<file path="src/rtl/muldiv_unit.sv">
// -----------------------------------------------------------------------------
// muldiv_unit
//
// Multi-cycle multiply/divide engine for the execute stage. It takes the
// decoder's 2-bit mult/div opcode and two 32-bit GPR operands, and it
// produces a 64-bit HI/LO result for the pipeline's HI/LO write logic.
// While an operation is in flight, o_busy stalls the front end.
//
// Opcodes (i_op): 2'b00 MULTU, 2'b01 MULT, 2'b10 DIVU, 2'b11 DIV
//
// Ports:
//   i_clk      clock
//   i_rst      reset, synchronous, active-low
//   i_start    launch request, sampled only in IDLE
//   i_op       operation select
//   i_src_a    rs operand (multiplicand / dividend)
//   i_src_b    rt operand (multiplier / divisor)
//   i_flush    exception/eret flush; cancels any in-flight operation
//   o_busy     operation in flight (registered)
//   o_done     one-cycle pulse; o_hi/o_lo are valid and updated this cycle
//   o_hi       MULT: product[63:32]; DIV: remainder
//   o_lo       MULT: product[31:0];  DIV: quotient
//
// Latency, counted from the accepted-start cycle T:
//   multiply: done at T+MUL_CYCLES (MUL_CYCLES legal range 2..8)
//   divide:   done at T+34. The 32 restoring iterations run from T+1 to
//             T+32, the sign fix is applied at T+33, and done is at T+34.
//
// Optional build macro MULDIV_FAST_DIV_EN: a divide whose magnitudes
// satisfy |a| < |b|, or whose divisor is zero, skips the iterations and
// pulses done at T+2.
// -----------------------------------------------------------------------------
module muldiv_unit #(
  parameter int MUL_CYCLES = 3,
  parameter int DIV_ITERS  = 32
) (
  input  logic        i_clk,
  input  logic        i_rst,
  input  logic        i_start,
  input  logic [1:0]  i_op,
  input  logic [31:0] i_src_a,
  input  logic [31:0] i_src_b,
  input  logic        i_flush,
  output logic        o_busy,
  output logic        o_done,
  output logic [31:0] o_hi,
  output logic [31:0] o_lo
);

  localparam logic [2:0] S_IDLE = 3'd0;
  localparam logic [2:0] S_MUL  = 3'd1;
  localparam logic [2:0] S_DIV  = 3'd2;
  localparam logic [2:0] S_FIX  = 3'd3;
  localparam logic [2:0] S_DONE = 3'd4;

  // Counter values at which the MUL and DIV states are left.
  localparam logic [5:0] MUL_LAST = 6'(MUL_CYCLES - 2);
  localparam logic [5:0] DIV_LAST = 6'(DIV_ITERS - 1);

  logic [2:0]  r_state;
  logic [5:0]  r_cnt;
  logic        r_busy;
  logic        r_done;
  logic [31:0] r_hi;
  logic [31:0] r_lo;
  logic [63:0] r_prod;     // product, registered at the start cycle
  logic [31:0] r_rem;      // partial remainder
  logic [31:0] r_quo;      // dividend shifting out / quotient shifting in
  logic [31:0] r_b_mag;    // divisor magnitude
  logic [31:0] r_a_raw;    // raw dividend, returned as HI on divide-by-zero
  logic        r_sign_a;   // dividend negative (DIV only)
  logic        r_sign_b;   // divisor negative (DIV only)
  logic        r_div0;     // divisor was zero

  logic        w_op_signed;
  logic        w_op_div;
  logic [63:0] w_ext_a;
  logic [63:0] w_ext_b;
  logic [63:0] w_prod;
  logic [31:0] w_a_mag;
  logic [31:0] w_b_mag;
  logic        w_b_zero;
  logic        w_fast_skip;
  logic [32:0] w_shift_rem;
  logic        w_trial_ok;
  logic [31:0] w_trial_rem;
  logic [31:0] w_fix_hi;
  logic [31:0] w_fix_lo;

  assign w_op_signed = i_op[0];
  assign w_op_div    = i_op[1];

  // Sign- or zero-extend to 64 bits. The low 64 bits of the product of the
  // extended operands are then correct for both signed and unsigned cases.
  assign w_ext_a = w_op_signed ? {{32{i_src_a[31]}}, i_src_a} : {32'd0, i_src_a};
  assign w_ext_b = w_op_signed ? {{32{i_src_b[31]}}, i_src_b} : {32'd0, i_src_b};
  assign w_prod  = w_ext_a * w_ext_b;

  // Take magnitudes as unsigned values. abs(0x80000000) stays 0x80000000 and
  // is correct when it is read as unsigned.
  assign w_a_mag  = (w_op_signed && i_src_a[31]) ? (32'd0 - i_src_a) : i_src_a;
  assign w_b_mag  = (w_op_signed && i_src_b[31]) ? (32'd0 - i_src_b) : i_src_b;
  assign w_b_zero = (i_src_b == 32'd0);

`ifdef MULDIV_FAST_DIV_EN
  assign w_fast_skip = (w_a_mag < w_b_mag) || w_b_zero;
`else
  assign w_fast_skip = 1'b0;
`endif

  // One restoring step. Shift the next dividend bit into the remainder, then
  // subtract the divisor when the shifted value is large enough. The shifted
  // value needs 33 bits. The difference always fits in 32 bits because it
  // is smaller than the divisor.
  assign w_shift_rem = {r_rem, r_quo[31]};
  assign w_trial_ok  = (w_shift_rem >= {1'b0, r_b_mag});
  assign w_trial_rem = w_shift_rem[31:0] - r_b_mag;

  // Sign fix. Divide-by-zero skips the fix and returns the raw dividend.
  assign w_fix_lo = r_div0 ? 32'hFFFF_FFFF :
                    ((r_sign_a ^ r_sign_b) ? (32'd0 - r_quo) : r_quo);
  assign w_fix_hi = r_div0 ? r_a_raw :
                    (r_sign_a ? (32'd0 - r_rem) : r_rem);

  // Control FSM, datapath registers and registered outputs.
  always_ff @(posedge i_clk) begin
    if (!i_rst) begin
      r_state  <= S_IDLE;
      r_cnt    <= 6'd0;
      r_busy   <= 1'b0;
      r_done   <= 1'b0;
      r_hi     <= 32'd0;
      r_lo     <= 32'd0;
      r_prod   <= 64'd0;
      r_rem    <= 32'd0;
      r_quo    <= 32'd0;
      r_b_mag  <= 32'd0;
      r_a_raw  <= 32'd0;
      r_sign_a <= 1'b0;
      r_sign_b <= 1'b0;
      r_div0   <= 1'b0;
    end else if (i_flush) begin
      // Cancel the operation. hi/lo keep the last completed result.
      r_state <= S_IDLE;
      r_cnt   <= 6'd0;
      r_busy  <= 1'b0;
      r_done  <= 1'b0;
    end else begin
      case (r_state)
        S_IDLE: begin
          r_done <= 1'b0;
          if (i_start) begin
            r_cnt    <= 6'd0;
            r_busy   <= 1'b1;
            r_prod   <= w_prod;
            r_b_mag  <= w_b_mag;
            r_a_raw  <= i_src_a;
            r_sign_a <= w_op_signed & i_src_a[31];
            r_sign_b <= w_op_signed & i_src_b[31];
            r_div0   <= w_b_zero;
            if (w_op_div) begin
              // On the fast path the result is already known: q=0, r=a.
              r_state <= w_fast_skip ? S_FIX : S_DIV;
              r_rem   <= w_fast_skip ? w_a_mag : 32'd0;
              r_quo   <= w_fast_skip ? 32'd0 : w_a_mag;
            end else begin
              r_state <= S_MUL;
              r_rem   <= 32'd0;
              r_quo   <= 32'd0;
            end
          end else begin
            r_state <= S_IDLE;
          end
        end

        S_MUL: begin
          if (r_cnt == MUL_LAST) begin
            r_hi    <= r_prod[63:32];
            r_lo    <= r_prod[31:0];
            r_done  <= 1'b1;
            r_busy  <= 1'b0;
            r_state <= S_DONE;
          end else begin
            r_cnt <= r_cnt + 6'd1;
          end
        end

        S_DIV: begin
          r_rem <= w_trial_ok ? w_trial_rem : w_shift_rem[31:0];
          r_quo <= {r_quo[30:0], w_trial_ok};
          if (r_cnt == DIV_LAST) begin
            r_state <= S_FIX;
          end else begin
            r_cnt <= r_cnt + 6'd1;
          end
        end

        S_FIX: begin
          r_hi    <= w_fix_hi;
          r_lo    <= w_fix_lo;
          r_done  <= 1'b1;
          r_busy  <= 1'b0;
          r_state <= S_DONE;
        end

        S_DONE: begin
          r_done  <= 1'b0;
          r_cnt   <= 6'd0;
          r_state <= S_IDLE;
        end

        default: begin
          r_state <= S_IDLE;
          r_cnt   <= 6'd0;
          r_busy  <= 1'b0;
          r_done  <= 1'b0;
        end
      endcase
    end
  end

  assign o_busy = r_busy;
  assign o_done = r_done;
  assign o_hi   = r_hi;
  assign o_lo   = r_lo;

endmodule

</file>
<file path="config.mk">
export PLATFORM = asap7
export DESIGN_NAME = muldiv_unit
export DESIGN_NICKNAME = d
export VERILOG_FILES = /design/src/rtl/muldiv_unit.sv
export SDC_FILE = /design/constraint.sdc
export NUM_CORES = 2
export LEC_CHECK = 0
export ABC_AREA = 1
export BUFFER_PORTS_ARGS = -buffer_cell BUFx2_ASAP7_75t_R
export CAP_MARGIN = 5
export CORE_MARGIN = 1
export CORE_UTILIZATION = 70
export CORNER = BC
export DETAILED_ROUTE_END_ITERATION = 10
export HOLD_SLACK_MARGIN = 12.0
export PLACE_DENSITY = 0.95
export SYNTH_ARGS = -nofsm -noshare
export SYNTH_HDL_FRONTEND = slang
export SYNTH_SLANG_ARGS = --single-unit
</file>
<file path="constraint.sdc">
# times in ps, capacitances in fF
create_clock -name i_clk -period 1540 [get_ports i_clk]
set_input_delay 77 -clock i_clk [delete_from_list [all_inputs] [get_ports i_clk]]
set_output_delay 77 -clock i_clk [all_outputs]
set_load 1 [all_outputs]
</file>
# == Word-level counts from Yosys, hierarchy flattened ==
# Cells that the tools add are included.
# totals
in_bits,70
ff_bits,270
elab_cells,88
# classes
order_cmp,1
reduce_logical,15
mux,32
multipliers,1
n_bitwise,8
add_sub_neg,6
n_eq_ne,11
# ops
cell,count
two-way mux 32 bit,12
one-hot mux 32 bit (2 select lines),4
two-way mux 64 bit,2
subtractor 1 x 32 -> 32 bit (first input constant),4
multiplier 64 x 64 -> 64 bit,1
greater-or-equal comparator 33 x 32 -> 1 bit,1
zero test 32 bit,1
subtractor 32 bit,1
one-hot mux 6 bit (4 select lines),1
two-way mux 6 bit,3
one-hot mux 3 bit (4 select lines),1
AND reduction 3 bit,4
inequality test 2 bit (second input constant),5
two-way mux 3 bit,3
adder 6 x 1 -> 6 bit (second input constant),1
== test 3 x 2 -> 1 bit (second input constant),2
== test 6 x 1 -> 1 bit (second input constant),1
== test 6 x 5 -> 1 bit (second input constant),1
one-hot mux 1 bit (3 select lines),2
inverter 1 bit,5
AND reduction 2 bit,2
AND reduction 4 bit,1
nonzero test 2 bit,2
OR reduction 2 bit,2
other kinds (8),12

# == Longest topological paths before layout ==
# depth
word_depth,5
depth_mapped,36
mapped_depth_nobuf,33

# == Worst setup path after synthesis ==
# No wires, ideal clock.
# synth_timing
path_kind,input-to-reg
startpoint,input port i_src_a[31]
endpoint,register r_prod[59]
t_required_ps,1524.6
t_arrival_ps,1021.4
setup_slack_ps,503.2
setup_ps,15.4
n_path_buf,5
stages,31
path_cell_list,BUFx2 -> BUFx2 -> BUFx2 -> BUFx2 -> BUFx2 -> NAND2x1 -> FAx1 -> FAx1 -> INVx1 -> AO21x1 -> INVx1 -> FAx1 -> INVx1 -> FAx1 -> FAx1 -> INVx1 -> FAx1 -> INVx1 -> FAx1 -> INVx1 -> FAx1 -> INVx1 -> FAx1 -> XOR2x2 -> AND2x2 -> AND2x2 -> AND2x2 -> AO221x1 -> AOI21x1 -> OR2x2 -> AOI21x1
# synth_between
elab_chain_cells,2
# synth_rtl
item,line,source
from (decl),41,"input logic [31:0] i_src_a,"
two-way mux 64 bit,95,"assign w_ext_a = w_op_signed ? {{32{i_src_a[31]}}, i_src_a} : {32'd0, i_src_a};"
multiplier 64 x 64 -> 64 bit,97,assign w_prod = w_ext_a * w_ext_b;
to (signal assigned),155,r_prod <= w_prod;
to (decl),66,logic [63:0] r_prod;
# No other way between the ends.
# A chain may end at the register's enable or synchronous reset.

# == Worst setup path after layout ==
# layout_timing
startpoint,input port i_src_a[31]
endpoint,register r_prod[63]
# The elaborated chain is that of the path after synthesis.

==> results.yml <==
synth:
  synth_area_leaders: "FAx1 (28%), AND2x2 (12%), INVx1 (12%)"
  syn-instance-count: 8427
  netlist_area_um2: 912
  syn_nets: 9743
  syn_area_per_cell_um2: 0.108
  ys_ff_latch: 270
  synth-main-ff-cell: "DFFHQNx1"
  synth_most_common_cell: "INVx1"
  synth_common_cells: "INVx1 (2465), FAx1 (1246), AND2x2 (1238)"
  ys_types: 41
  ys_seq_area_frac: 0.0864
  ys_warn_count: 1
  synth_top_area_frac: 0.279
  yosysTopAreaCell: "FAx1"
  synth-async-reset-ratio: 0
floorplan:
  io_pins: 136
  fp.coreArea_um2: 1290
  die_w_um: 38.1
  rows: 133
  die_h_um: 38.1
  die_area_um2: 1450
  start_util: 0.705
global_routing:
  grt_pass1_vias: 66600
  grt_usage: 0.202
  grt_first_pass_wirelength_um: 36500
  grt_max_degree: 116
  overflow: 0
sta:
  slew_headroom: 0.0306
  fmax_mhz: 861
  setup_violations: 0
  fin_worst_skew_ps: 8.43
  finalCritPeriodShare: 0.754
  rsz0062_at_grt: "false"
  fin_crit_ps: 1161
  fin_setup_tns_ps: 0
  hold_viol: 0
  worst_pin_slew_ps: 310
  drv_slew: 0
setup_path:
  worstPathArrival_ps: 1211
  slowest_stage: "INVx1"
  critical_path_class: "in2reg"
  cp-start-kind: "input port"
  critPathCaptureType: "flip-flop"
  path_max_fanout: 54
  max_stage_delay_ps: 112
  cp.required_ps: 1590
clock_network:
  clk_pin_slew_worst_paths_ps: 15
  cts-root-buf: "BUFx8"
  hold_buffers: 0
  cts_setup_buffers: 0
  cts_resized: 0
  cts_tree: "built"
  clock-sinks: 270
  cts.htree.levels: 1
  clk_latency_ps: 68
  cts_buffers: 14
  clock_path_buffers: 3
route:
  avgViaCountPerCell: 7.96
  antenna_left: 0
  routedWlPerCell_um: 2.84
  num_vias: 67900
  drt_pre_antenna_iters: 8
  wl_um: 24200
  drtIter0Drc: 2231
  drc: 0
place:
  dpl-instance-area_um2: 904
  gp_congestion: 0.712
  dp_hpwl_um: 19900
  port_buffers: 135
final_layout:
  layout-drive-gt1-share: 0.302
  fillers: 4492
  syn_to_final_growth_pct: -0.192
  num_antenna_cells: 0
  fin_area_um2: 910
  fin_nets: 9513
run:
  maxCapViolCount: 0
run_status:
  status: "completed"
hold_path:
  hp-class: "reg2reg"
==> critical path: cells and delay by family <==
kind | cells | cell delay, ps
simple gates | 5 | 142
buf+inv | 9 | 355
fa+ha+maj | 8 | 369
compound gates | 6 | 145
xor+xnor | 2 | 63
==> flip-flops by register name (all words and copies together), names as in the netlist <==
register,count
r_a_raw,32
o_busy,1
o_done,1
r_quo,32
o_hi,32
o_lo,32
r_state,3
r_div0,1
r_b_mag,32
r_sign_b,1
r_prod,64
r_sign_a,1
r_rem,32
r_cnt,6
==> cells by family (layout without fill, tap and decap cells) <==
logic type / count (synthesis) / in the layout / synth area share
AO/OA/AOI/OAI: 1196 / 1196 / 0.143
XOR/XNOR: 793 / 793 / 0.140
adder cells (fa/ha/maj): 1306 / 1306 / 0.288
buffers and inverters: 2878 / 2656 / 0.151
flip-flops: 270 / 270 / 0.0864
AND/OR/NAND/NOR: 1984 / 1984 / 0.192
==> layout by cell type, fill, tap and decap left out, types with 23 or more instances in the layout <==
master    Yosys  layout
AND2x2     1238    1238
AND3x1      112     110
AO21x1      503     503
AO221x1      50      50
AO32x1       28      28
AOI21x1     277     277
AOI221x1     59      59
BUFx2       398     136
BUFx3         6      23
DFFHQNx1    270     270
FAx1       1246    1246
INVx1      2465    2461
MAJx2        60      60
NAND2x1     277     277
NOR2x1      306     306
OA21x2      142     142
OAI21x1      97      97
XNOR2x2     160     160
XOR2x2      630     630
==> area by class of cell <==
cell class / instances / area (µm²) / area share
multi-input combinational: 5279 / 695 / 0.764
inverter: 2472 / 108 / 0.119
sequential: 270 / 78.7 / 0.0865
timing repair buffer: 160 / 12.3 / 0.0135
tap: 333 / 9.71 / 0.0107
clock buffer: 20 / 5.35 / 0.00588
clock inverter: 4 / 0.539 / 0.000593
==> final timing paths <==
check / start / to / slack, ps / cells after the start
worst max-delay path: i_src_a[31] / r_prod[63]$_SDFFE_PN0P_ / 379 / 30
worst min-delay path: r_a_raw[14]$_SDFFE_PN0P_ / r_a_raw[14]$_SDFFE_PN0P_ / 36 / 1
worst min register to register: r_a_raw[14]$_SDFFE_PN0P_ / r_a_raw[14]$_SDFFE_PN0P_ / 36 / 1
worst max register to register: r_rem[0]$_SDFFE_PN0P_ / r_rem[1]$_SDFFE_PN0P_ / 961 / 26
==> stage by stage <==
| stage | utilization | hold slack (ps) | instances | setup slack [ps] |
|---|---|---|---|---|
| 3_3_place_gp | 0.699 | 35.5 | 8513 | 387 |
| 6_report | 0.703 | 36.5 | 8538 | 379 |
| 4_1_cts | 0.703 | 36.3 | 8538 | 416 |
| 2_1_floorplan | - | 34.3 | 8427 | 503 |
| 5_1_grt | 0.703 | 37.1 | 8538 | 359 |
| 3_5_place_dp | 0.699 | 35.9 | 8514 | 349 |
==> metal layers <==
metal	track usage	wire, µm
M5	0.0682	1470
M3	0.416	11800
M7	0.00589	98
M6	0.00507	176
M2	0.382	5190
M4	0.119	5470
Power is not shown: default switching activity piles up to over one toggle a cycle in this logic, so the estimate is an artifact.
